$ cat config.mk
export PLATFORM = asap7
export DESIGN_NAME = cube_layer_scanner
export DESIGN_NICKNAME = d
export VERILOG_FILES = /design/src/rtl/cube_layer_scanner.sv
export SDC_FILE = /design/constraint.sdc
export NUM_CORES = 1
export LEC_CHECK = 0
export BUFFER_PORTS_ARGS = -buffer_cell BUFx4_ASAP7_75t_R
export CAP_MARGIN = 30
export CORE_MARGIN = 2
export CORE_UTILIZATION = 50
export CORNER = TC
export DETAILED_ROUTE_END_ITERATION = 10
export PLACE_DENSITY = 0.78
export SLEW_MARGIN = 15
export SYNTH_ARGS = -nofsm -noshare
export SYNTH_HDL_FRONTEND = slang
export SYNTH_SLANG_ARGS = --single-unit
$ cat constraint.sdc
# times in ps, capacitances in fF
create_clock -name clk_clk -period 380 [get_ports clk_clk]
set_input_delay 38 -clock clk_clk [delete_from_list [all_inputs] [get_ports clk_clk]]
set_output_delay 38 -clock clk_clk [all_outputs]
set_load 1 [all_outputs]
$ cat src/rtl/cube_layer_scanner.sv
`timescale 1ns/1ps
// cube_layer_scanner
// Scan controller for a 6x6x6 LED cube. Frame bytes land in a back buffer.
// The back buffer is copied to the front buffer only at a frame boundary.
// The front buffer is shown one layer at a time, and every layer is preceded
// by an all-off blanking gap so no layer ghosts into the next.
module cube_layer_scanner #(
  parameter int LAYER_CYCLES = 8000,
  parameter int BLANK_CYCLES = 50
) (
  input  logic        clk_clk,
  input  logic        reset_reset_n,
  input  logic        enable,
  input  logic [7:0]  s_data,
  input  logic        s_sof,
  input  logic        s_valid,
  output logic        s_ready,
  output logic [35:0] col,
  output logic [5:0]  layer,
  output logic        frame_done,
  output logic        sof_err
);

  localparam int CMAX = (LAYER_CYCLES > BLANK_CYCLES) ? LAYER_CYCLES : BLANK_CYCLES;
  localparam int CW   = (CMAX > 1) ? $clog2(CMAX) : 1;

  localparam logic [CW-1:0] LAST_ON    = CW'(LAYER_CYCLES - 1);
  localparam logic [CW-1:0] LAST_BLANK = CW'(BLANK_CYCLES - 1);
  localparam logic [CW-1:0] CNT_ONE    = CW'(1);
  localparam logic [4:0]    LAST_BYTE  = 5'd26;
  localparam logic [2:0]    LAST_LAYER = 3'd5;

  typedef enum logic {ST_BLANK, ST_ON} scan_state_t;

  scan_state_t      state, state_n;
  logic [CW-1:0]    ccnt, ccnt_n;
  logic [2:0]       lidx, lidx_n;
  logic             frame_end;
  logic             boundary;

  // Byte k of the back buffer holds frame bits 8k+7..8k; layer l of the
  // front buffer holds frame bits 36l+35..36l. Both flatten to the same
  // 216-bit ordering, so a plain copy performs the swap.
  logic [26:0][7:0] back_buf;
  logic [5:0][35:0] front_buf;
  logic [4:0]       wcnt;
  logic             swap_pending;
  logic             accept;

  // s_ready is the stored flag; a pending swap is simply "not ready".
  assign swap_pending = ~s_ready;
  assign accept       = s_valid & s_ready;
  // A disabled scanner shows nothing, so every disabled cycle is a boundary.
  assign boundary     = ~enable | frame_end;

  // Scan next-state: blank/on phase sequencing and layer advance.
  always_comb begin
    // NOTE: every output of this block gets a default first, so no path
    // leaves a value unassigned and no latch is inferred.
    state_n   = state;
    ccnt_n    = ccnt + CNT_ONE;
    lidx_n    = lidx;
    frame_end = 1'b0;
    if (!enable) begin
      state_n = ST_BLANK;
      ccnt_n  = '0;
      lidx_n  = '0;
    end else begin
      unique case (state)
        ST_BLANK: begin
          if (ccnt == LAST_BLANK) begin
            state_n = ST_ON;
            ccnt_n  = '0;
          end
        end
        ST_ON: begin
          if (ccnt == LAST_ON) begin
            state_n   = ST_BLANK;
            ccnt_n    = '0;
            frame_end = (lidx == LAST_LAYER);
            lidx_n    = frame_end ? 3'd0 : lidx + 3'd1;
          end
        end
        default: ;
      endcase
    end
  end

  // Scan state register; col/layer are registered from the next state so
  // they line up with the phase they belong to and switch together.
  always_ff @(posedge clk_clk or negedge reset_reset_n) begin
    if (!reset_reset_n) begin
      state      <= ST_BLANK;
      ccnt       <= '0;
      lidx       <= '0;
      col        <= '0;
      layer      <= '0;
      frame_done <= 1'b0;
    end else begin
      // NOTE: sequential state uses non-blocking assignments so every
      // register samples pre-edge values regardless of statement order.
      state      <= state_n;
      ccnt       <= ccnt_n;
      lidx       <= lidx_n;
      frame_done <= frame_end;
      if (state_n == ST_ON) begin
        col   <= front_buf[lidx_n];
        layer <= 6'b000001 << lidx_n;
      end else begin
        col   <= '0;
        layer <= '0;
      end
    end
  end

  // Write side: byte capture into the back buffer and the boundary swap.
  always_ff @(posedge clk_clk or negedge reset_reset_n) begin
    if (!reset_reset_n) begin
      // NOTE: both buffers are flop arrays that must come up dark, so they
      // are cleared by reset rather than left as uninitialised storage.
      back_buf  <= '0;
      front_buf <= '0;
      wcnt      <= '0;
      s_ready   <= 1'b1;
      sof_err   <= 1'b0;
    end else begin
      sof_err <= 1'b0;
      if (accept) begin
        if (s_sof) begin
          // A start-of-frame always restarts the frame, even on byte 26.
          back_buf[0] <= s_data;
          wcnt        <= 5'd1;
          sof_err     <= (wcnt != 5'd0);
        end else begin
          back_buf[wcnt] <= s_data;
          if (wcnt == LAST_BYTE) begin
            wcnt    <= '0;
            s_ready <= 1'b0;
          end else begin
            wcnt <= wcnt + 5'd1;
          end
        end
      end else if (swap_pending && boundary) begin
        // Only a flag set before this edge swaps, so a frame completing on a
        // boundary cycle waits for the next boundary.
        front_buf <= back_buf;
        s_ready   <= 1'b1;
      end
    end
  end

endmodule

==> flow_summary_export.csv, run 1 <==
group,metric,value,unit
layout,final_util,56.9,%
layout,layout-drive-gt1-share,13.0,%
clocking,cts_buffers,26,
flow_run,drv_cap,0,
logic_synthesis,synth.area.top_cells,"DFFASRHQNx1 53%, AND3x1 8.7%, AOI21x1 7.2%",
route,wl,8370,um
logic_synthesis,synth_area,354,um2
sta,fin_crit_sh,104,%
route,first_iter_violations,967,
logic_synthesis,ys_types,40,
status,violations,"setup timing",
sta,final-hold-violation-count,0,
grt,grt_pass1_wl,12700,um
die,fp.coreArea,694,um2
logic_synthesis,ys_seq_area_share,53.5,%
worst_setup_path,cp_top_family,"simple AND/OR/NAND/NOR gates",
route,drc,0,
sta,rsz0062_at_grt,"true",
sta,timing.final.ws_setup,-16.5,ps
min_path,hold_path_class,"in2async",
clocking,cts_tree,"done",
power_and_ir_drop,p_per_area,8630,mW/mm2
status,status,"complete, but fails checks",
die,die_w,30.6,um
sta,tightest_slew,311,ps
sta,slew-limit-headroom,2.91,%
route,antenna_left,0,
layout,nets,2712,
power_and_ir_drop,ir_drop,5.50,mV
logic_synthesis,synthSimpleGateAreaFrac,19.7,%
grt,grt_max_degree,163,
sta,finalWorstPathRequiredPeriod,397,ps
die,dieArea,936,um2
die,io_pins,58,
clocking,clkTransAtPathRegs,18,ps
grt,grt_overflow,0,
sta,fin_tns_setup,-175,ps
placed_design,gp_congestion,0.589,
logic_synthesis,synthAdderAreaFrac,0,%
logic_synthesis,syn_inst,2235,
logic_synthesis,synth_comb_area_leader,"compound AO/OA/AOI/OAI gates",
clocking,clk_path_buf_depth,3,
sta,setup_violations,28,
placed_design,io_buffers,57,
clocking,clk_latency,102,ps
logic_synthesis,yosys_register_bits,499,
worst_setup_path,endpoint_kind,"register",
grt,grt_pass1_vias,21714,
logic_synthesis,ys_async_sr_fraction,100,%
placed_design,place_hpwl,5180,um
clocking,cts_sinks,499,
worst_setup_path,worst_path_largest_cell_delay,71,ps
worst_setup_path,crit_chain,"OR3x1 -> OR3x2 -> OR4x1 -> BUFx10 -> AND3x1 -> OAI22x1 -> AO32x2",
die,num_rows,97,
logic_synthesis,synth_compound_area_share,20.8,%
die,start_util,50.9,%
route,wl_per_cell,2.82,um
worst_setup_path,worst-path-buf-inv,1,
route,drt_first_pass_iters,4,
logic_synthesis,syn_avg_cell_area,0.158,um2
layout,area_delta_synth_final,11.8,%
worst_setup_path,slowest_stage,"DFFASRHQNx1",
route,via_count,24760,
clocking,h-tree-depth,1,
sta,max_freq,2.52,GHz
sta,drv_slew,0,
layout,diodes,0,
logic_synthesis,synth-xor-area-share,0.227,%
worst_setup_path,cp_max_fo,46,
route,avgViaCountPerCell,8.36,
worst_setup_path,crit_path_start_kind,"register",
sta,fin_worst_skew,13.3,ps
worst_setup_path,worstPathArrival,472,ps
logic_synthesis,yosys_warnings,1,
clocking,root_buffer,"BUFx8",
power_and_ir_drop,finalPower,3.41,mW
worst_setup_path,worstSetupPathType,"reg2reg",
power_and_ir_drop,p_leak,326,nW
die,die_height,30.6,um
worst_setup_path,crit_required,455,ps
grt,grt.total_usage,10.4,%
layout,final_cell_mix,"499 x DFFASRHQNx1, 499 x TIEHIx1, 352 x AND3x1",
logic_synthesis,yosys.area.top_type_share,53.5,%
logic_synthesis,ys.flop_type,"DFFASRHQNx1",
logic_synthesis,synth_top_area_cell,"DFFASRHQNx1",
## worst register-to-register path: stages, from the launching register on
cell and delay, ps:
DFFASRHQNx1 71, OR3x1 46, OR3x2 47, OR4x1 55, BUFx10 37, AND3x1 66, OAI22x1 18, AO32x2 34
## registers in the layout, summed over array words and instances, names as in the netlist
| register | count |
|---|---|
| lidx | 3 |
| front_buf | 216 |
| layer | 6 |
| state | 1 |
| s_ready | 1 |
| ccnt | 13 |
| back_buf | 216 |
| col | 36 |
| wcnt | 5 |
| sof_err | 1 |
| frame_done | 1 |
## area by class of cell
type	instances	area [um2]
Tap cell	243	7.09
Clock inverter	13	1.52
Tie cell	499	21.8
Multi-Input combinational cell	1447	144
Fill cell	3244	299
Clock buffer	35	9.77
Timing Repair Buffer	164	19.0
Sequential cell	499	189
Inverter	62	2.74
## logic make-up (layout without fill, tap and decap cells)
| family | Yosys count | after routing |
|---|---|---|
| AO/OA/AOI/OAI | 668 | 669 |
| XOR/XNOR | 5 | 5 |
| buffers and inverters | 289 | 274 |
| flip-flops | 499 | 499 |
| other | 1 | 499 |
| AND/OR/NAND/NOR | 773 | 773 |
## power breakdown
group	switching, mW	internal (mW)
logic	0.252	0.248
registers	0.152	1.64
clock network	0.558	0.562
total	0.963	2.45
## metal layers
layer	wire length, um	track usage (%)	vias up
M1	-	-	8374
M2	2600	25.1	13936
M3	4230	21.5	2272
M4	1310	2.54	174
M5	227	1.82	4
M6	3	0	0
M7	0	0	-
## synth_stat cells (all sizes together) (37+ instances only)
cell type and n:
OA211 37, DFFASRHQN 499, BUF 227, AND3 353, AOI21 218, NOR2 227
OR4 45, INV 62, AND4 81, OAI21 42, AO21 248
## timing repair
action,4_1_cts,5_1_grt
endpoints found under the setup margin,0,73
hold buffers,19,0
setup buffers,0,7
hold endpoints to repair,135,0
## worst paths after layout
path	cells past startpoint	start	slack (ps)	end
hold / removal	5	reset_reset_n	8	ccnt[5]
setup reg to reg	7	ccnt[9]	-17	col[11]
hold reg to reg	1	front_buf[85]	57	front_buf[85]
setup / recovery	7	ccnt[9]	-17	col[11]
max in group asynchronous	6	reset_reset_n	262	front_buf[181]
min in group clk_clk	5	s_sof	10	wcnt[2]
## per-stage QoR
stage	hold slack [ps]	instances	instance area, um2	setup WS [ps]
6_report	8.14	2962	395	-16.5
5_1_grt	6.15	2962	395	-13.8
4_1_cts	4.67	2953	394	3.40
3_5_place_dp	49.7	2886	381	10.4
3_3_place_gp	50.2	2886	381	14.7
2_1_floorplan	11.3	2733	375	14.2
Note: power is estimated with default switching activity, not from simulation.
==> inputs of run 2 (changes only) <==
==> constraint.sdc (replaced) <==
# times in ps, capacitances in fF
create_clock -name clk_clk -period 380 [get_ports clk_clk]
set_input_delay 19 -clock clk_clk [delete_from_list [all_inputs] [get_ports clk_clk]]
set_output_delay 19 -clock clk_clk [all_outputs]
set_load 1 [all_outputs]
==> run 2 against run 1 <==
Compared with the run above:
- utilization grew 0.80 points
- total power increased by 0.29%
- critical path depth rose by 1
- the run still ends with setup timing unresolved
- critical path type unchanged
- largest cell class unchanged
- setup slack got worse by 42 ps
- critical endpoint is now front_buf[192]
- routed wire length rose by 4.6%
==> flow_summary_export.csv, run 2 (synthesis results as in run 1) <==
group,metric,value,unit
power_and_ir_drop,p_switching,0.960,mW
route,drc,0,
worst_setup_path,crit_path_end,"front_buf[192]",
clocking,clk_latency,99,ps
sta,timing.final.ws_setup,-58.4,ps
worst_setup_path,r2r_cells,8,
clocking,cts_tree,"done",
sta,max_freq,2.28,GHz
clocking,clkTransAtPathRegs,22,ps
worst_setup_path,endpoint_kind,"register",
clocking,clk_path_buf_depth,3,
worst_setup_path,worstSetupPathType,"reg2reg",
sta,slew-limit-headroom,13.1,%
worst_setup_path,reg2reg_to,"front_buf[192]",
layout,diodes,0,
placed_design,io_buffers,57,
power_and_ir_drop,clockPowerShare,32.7,%
sta,final-hold-violation-count,0,
placed_design,place_hpwl,5180,um
placed_design,gp_congestion,0.587,
route,wl_per_cell,2.92,um
power_and_ir_drop,p_int,2.46,mW
layout,final_cell_mix,"499 x DFFASRHQNx1, 499 x TIEHIx1, 347 x AND3x1",
route,antenna_left,0,
die,die_w,30.6,um
die,start_util,50.9,%
layout,largestRegisters,"back_buf x216, front_buf x216, col x36",
clocking,cts_sinks,499,
sta,rsz0062_at_grt,"true",
worst_setup_path,crit_chain,"OR4x2 -> BUFx3 -> BUFx3 -> NOR2x2 -> AO31x2 -> NAND2x2 -> BUFx24 -> AOI21x1",
die,dieArea,936,um2
worst_setup_path,worst_path_largest_cell_delay,62,ps
route,via_count,25376,
worst_setup_path,crit_path_start_kind,"register",
die,io_pins,58,
worst_setup_path,crit_top_cell,"BUFx3",
worst_setup_path,worstPathArrival,506,ps
sta,fin_tns_setup,-2727,ps
min_path,hold_path_class,"in2reg",
die,fp.coreArea,694,um2
grt,grt.total_usage,10.7,%
sta,holdWs,4.28,ps
sta,fin_crit_sh,115,%
power_and_ir_drop,p_leak,339,nW
clocking,cts_buffers,26,
grt,grt_pass1_vias,21803,
power_and_ir_drop,p_per_area,8540,mW/mm2
sta,drv_slew,0,
worst_setup_path,cp-startpoint,"ccnt[3]",
status,violations,"setup timing",
die,die_height,30.6,um
route,avgViaCountPerCell,8.46,
sta,fin_worst_skew,10.2,ps
power_and_ir_drop,seqPwrFrac,52.5,%
status,status,"complete, but fails checks",
power_and_ir_drop,ir_drop,6.82,mV
worst_setup_path,cp_max_fo,80,
clocking,h-tree-depth,1,
power_and_ir_drop,p_sw_share,28.0,%
grt,grt_overflow,0,
die,num_rows,97,
worst_setup_path,slowest_stage,"DFFASRHQNx1",
layout,nFillCells,3169,
route,drt_first_pass_iters,4,
sta,tightest_slew,278,ps
sta,setup_violations,96,
layout,area_delta_synth_final,13.4,%
route,first_iter_violations,778,
worst_setup_path,reg2reg_slack,-58,ps
sta,finalWorstPathRequiredPeriod,438,ps
layout,layout-drive-gt1-share,14.4,%
worst_setup_path,r2r-start,"ccnt[3]",
route,wl,8750,um
grt,grt_pass1_wl,12900,um
flow_run,drv_cap,0,
power_and_ir_drop,p_comb_share,14.8,%
worst_setup_path,crit_required,448,ps
clocking,root_buffer,"BUFx8",
grt,grt_max_degree,218,
layout,nets,2751,
[run 2: worst min-delay path by stage]
stage,from,end,depth (start not counted)
global route,s_data[1],back_buf[193],4
detailed placement,reset_reset_n,ccnt[5],1
CTS,enable,ccnt[3],4
finish,s_data[1],back_buf[193],4
global placement,reset_reset_n,ccnt[5],1
floorplan,reset_reset_n,s_ready,0
[run 2: what timing repair did]
item,4_1_cts,5_1_grt
cloned,0,11
hold endpoints to repair,363,1
hold buffers,38,1
setup buffers,2,17
pin swaps,4,18
endpoints found under the setup margin,16,137
[run 2: through the flow]
step	util (%)	setup slack (ps)	instance area [um2]	power, mW	instances
2_1_floorplan	-	14.2	375	2.23	2733
3_3_place_gp	54.8	7.44	381	2.30	2882
3_5_place_dp	54.8	3.66	381	2.32	2882
4_1_cts	56.9	0.102	395	3.41	2970
5_1_grt	57.7	-44.9	401	3.50	3001
6_report	57.7	-58.4	401	3.42	3001
[run 2: area by class of cell]
type,count,area [um2],share of cell area (%)
inverter,62,2.76,0.687
clock buffer,38,10.1,2.52
multi-input combinational,1447,145,36.1
sequential,499,189,47.2
tie,499,21.8,5.44
clock inverter,10,1.08,0.269
timing repair buffer,203,24.0,5.99
tap,243,7.09,1.77
[run 2: power groups by stage]
stage	sequential, mW	combinational [mW]	clock (mW)
after floorplan	1.81	0.419	0
after detailed placement	1.83	0.488	0
final	1.80	0.508	1.12
after global placement	1.82	0.479	0
after global routing	1.81	0.533	1.16
after CTS	1.79	0.500	1.11
[run 2: critical path, delay by kind of cell (launching register included)]
kind | cells | cell delay, ps
flip-flops | 1 | 62
buffers and inverters | 3 | 85
AO/OA/AOI/OAI | 2 | 76
AND/OR/NAND/NOR | 3 | 94
[run 2: routing by layer]
metal	wire length (um)	track usage, %	vias up
M2	2640	26.0	14143
M6	4	0	3
M3	4430	22.0	2604
M4	1480	2.57	166
M5	194	1.50	7
M7	2	0	-
M1	-	-	8453
==> inputs of run 3 (changes only) <==
--- a/config.mk
+++ b/config.mk
@@ -5,6 +5,7 @@
 export SDC_FILE = /design/constraint.sdc
 export NUM_CORES = 1
 export LEC_CHECK = 0
+export ABC_AREA = 1
 export BUFFER_PORTS_ARGS = -buffer_cell BUFx4_ASAP7_75t_R
 export CAP_MARGIN = 30
 export CORE_MARGIN = 2
==> run 3 against run 2 <==
Compared with the run above:
- the run now ends clean
- clock skew increased by 2.3 ps
- die area up 1.5%
- sequential share of layout area down 1.2 points
- sequential power shrank 9%
- via count fell by 8.8%
- setup slack gained 61 ps
- hold slack improved by 2.3 ps
- area after synthesis is 1.8% higher
- critical path type unchanged
==> flow_summary_export.csv, run 3 <==
group,metric,value,unit
status,status,"completed",
layout,layout-drive-gt1-share,17.7,%
die,die_w,30.8,um
logic_synthesis,synthMostInstantiatedCell,"DFFASRHQNx1",
die,fp.coreArea,707,um2
power_and_ir_drop,p_sw_share,29.7,%
logic_synthesis,ys_seq_area_share,52.6,%
clocking,cts_buffers,27,
logic_synthesis,ys_async_sr_fraction,100,%
clocking,clkTransAtPathRegs,18,ps
die,dieArea,950,um2
logic_synthesis,synth_area,360,um2
power_and_ir_drop,seqPwrFrac,48.9,%
sta,finalWorstPathRequiredPeriod,377,ps
power_and_ir_drop,p_comb_share,17.1,%
logic_synthesis,ys_types,28,
logic_synthesis,synth.area.top_cells,"DFFASRHQNx1 53%, NAND2x1 11%, OAI21x1 11%",
logic_synthesis,yosys.area.top_type_share,52.6,%
layout,finish.instance_area,412,um2
layout,final_cell_mix,"499 x DFFASRHQNx1, 499 x TIEHIx1, 460 x NAND2x1",
sta,slew-limit-headroom,7.51,%
logic_synthesis,yosys_register_bits,499,
worst_setup_path,crit_path_start_kind,"register",
power_and_ir_drop,ir_drop,4.13,mV
worst_setup_path,endpoint_kind,"register",
power_and_ir_drop,finalPower,3.33,mW
worst_setup_path,worstSetupPathType,"reg2reg",
clocking,cts_sinks,499,
die,io_pins,58,
layout,layout.cells.non_filler,3173,
sta,fin_worst_skew,12.5,ps
grt,grt_pass1_vias,20762,
route,via_count,23149,
layout,area_delta_synth_final,14.4,%
placed_design,dpl_worst_slack,7.74,ps
die,num_rows,98,
worst_setup_path,worstPathArrival,469,ps
grt,grt_pass1_wl,11700,um
logic_synthesis,ys.flop_type,"DFFASRHQNx1",
logic_synthesis,yosys_warnings,1,
clocking,h-tree-depth,1,
sta,timing.final.ws_setup,2.73,ps
route,wl_per_cell,2.40,um
clocking,clk_latency,102,ps
placed_design,dpl.cell_count,3064,
worst_setup_path,crit_required,472,ps
logic_synthesis,synth_common_cells,"499 x DFFASRHQNx1, 462 x NAND2x1, 328 x OAI21x1",
die,start_util,50.9,%
logic_synthesis,syn_avg_cell_area,0.155,um2
power_and_ir_drop,p_switching,0.990,mW
sta,tightest_slew,296,ps
logic_synthesis,synth_top_area_cell,"DFFASRHQNx1",
placed_design,place_hpwl,4880,um
route,antenna_left,0,
route,first_iter_violations,580,
grt,grt_overflow,0,
clocking,root_buffer,"BUFx8",
min_path,hold_path_class,"in2reg",
worst_setup_path,cp_max_fo,28,
sta,fin_tns_setup,0,ps
grt,grt_max_degree,92,
power_and_ir_drop,p_int,2.34,mW
placed_design,place_area,394,um2
route,avgViaCountPerCell,7.30,
sta,rsz0062_at_grt,"true",
layout,nets,2919,
flow_run,drv_cap,0,
clocking,cts_tree,"done",
route,drt_first_pass_iters,4,
clocking,clk_path_buf_depth,3,
power_and_ir_drop,p_leak,314,nW
layout,diodes,0,
sta,drv_slew,0,
sta,fin_crit_sh,99.3,%
power_and_ir_drop,clockPowerShare,34.0,%
layout,largestRegisters,"back_buf x216, front_buf x216, col x36",
sta,setup_violations,0,
sta,max_freq,2.65,GHz
route,drc,0,
route,wl,7620,um
logic_synthesis,syn_inst,2317,
placed_design,io_buffers,57,
placed_design,gp_congestion,0.569,
power_and_ir_drop,p_per_area,8090,mW/mm2
grt,grt.total_usage,9.32,%
sta,final-hold-violation-count,0,
die,die_height,30.8,um
==> run 3: final cells by class <==
type / instances / area (um2)
Fill cell: 3415 / 296
Clock buffer: 40 / 10.4
Tie cell: 499 / 21.8
Sequential cell: 499 / 189
Clock inverter: 10 / 1.14
Tap cell: 246 / 7.17
Multi-Input combinational cell: 1422 / 147
Timing Repair Buffer: 231 / 24.7
Inverter: 226 / 9.93
==> run 3: what timing repair did <==
action                                 4_1_cts  5_1_grt
hold buffers                                37        2
endpoints found under the hold margin      549        4
setup buffers                                0       18
setup endpoints to repair                    0      136
==> run 3: worst max-delay path, cell delays in order (launching register included) <==
cell and delay, ps:
DFFASRHQNx1 65, NOR2x1 24, NAND2x1 20, NOR2x1 19, NAND3x1 20, OR4x1 51, NAND2x2 25, NAND2x2 19
BUFx6f 32, BUFx10 32, NAND2x1 25, OAI21x1 13
==> run 3: final timing paths <==
kind	to	slack, ps	cells past startpoint	startpoint
worst max-delay path	front_buf[43]	3	11	ccnt[4]
worst min-delay path	wcnt[1]	7	5	s_valid
worst max register to register	front_buf[43]	3	11	ccnt[4]
worst min register to register	front_buf[185]	45	1	back_buf[185]
max in group asynchronous	back_buf[155]	221	7	reset_reset_n
min in group asynchronous	front_buf[128]	10	6	reset_reset_n
==> run 3: kinds of logic (layout without fill, tap and decap cells) <==
logic type	Yosys count	in the layout	synth area share (%)
flops	499	499	52.6
other cells	1	499	0.0122
compound gates	774	774	23.2
buf+inv	395	507	6.53
simple gates	647	647	17.6
xor+xnor	1	1	0.0446
==> run 3: metal layers <==
| metal | wire [um] | vias up | GRT usage [%] | share of wire (%) |
|---|---|---|---|---|
| M1 | - | 8153 | - | - |
| M2 | 2590 | 13280 | 22.8 | 34 |
| M3 | 3980 | 1625 | 20.2 | 52 |
| M4 | 976 | 91 | 1.44 | 13 |
| M5 | 77 | 0 | 0.799 | 1.0 |
| M6 | 0 | 0 | 0 | 0 |
| M7 | 0 | - | 0 | 0 |
==> run 3: power by group through the flow <==
stage          clock network [mW]  logic (mW)  registers, mW
4_1_cts                      1.14       0.567           1.63
3_3_place_gp                    0       0.546           1.66
5_1_grt                      1.18       0.601           1.64
6_report                     1.13       0.571           1.63
3_5_place_dp                    0       0.555           1.66
2_1_floorplan                   0       0.479           1.64
==> run 3: stage by stage <==
stage | hold WS [ps] | util [%]
floorplan | -7.67 | -
global placement | 32.6 | 55.8
detailed placement | 31.4 | 55.8
CTS | 0.273 | 57.8
global route | 2.13 | 58.2
finish | 6.56 | 58.2
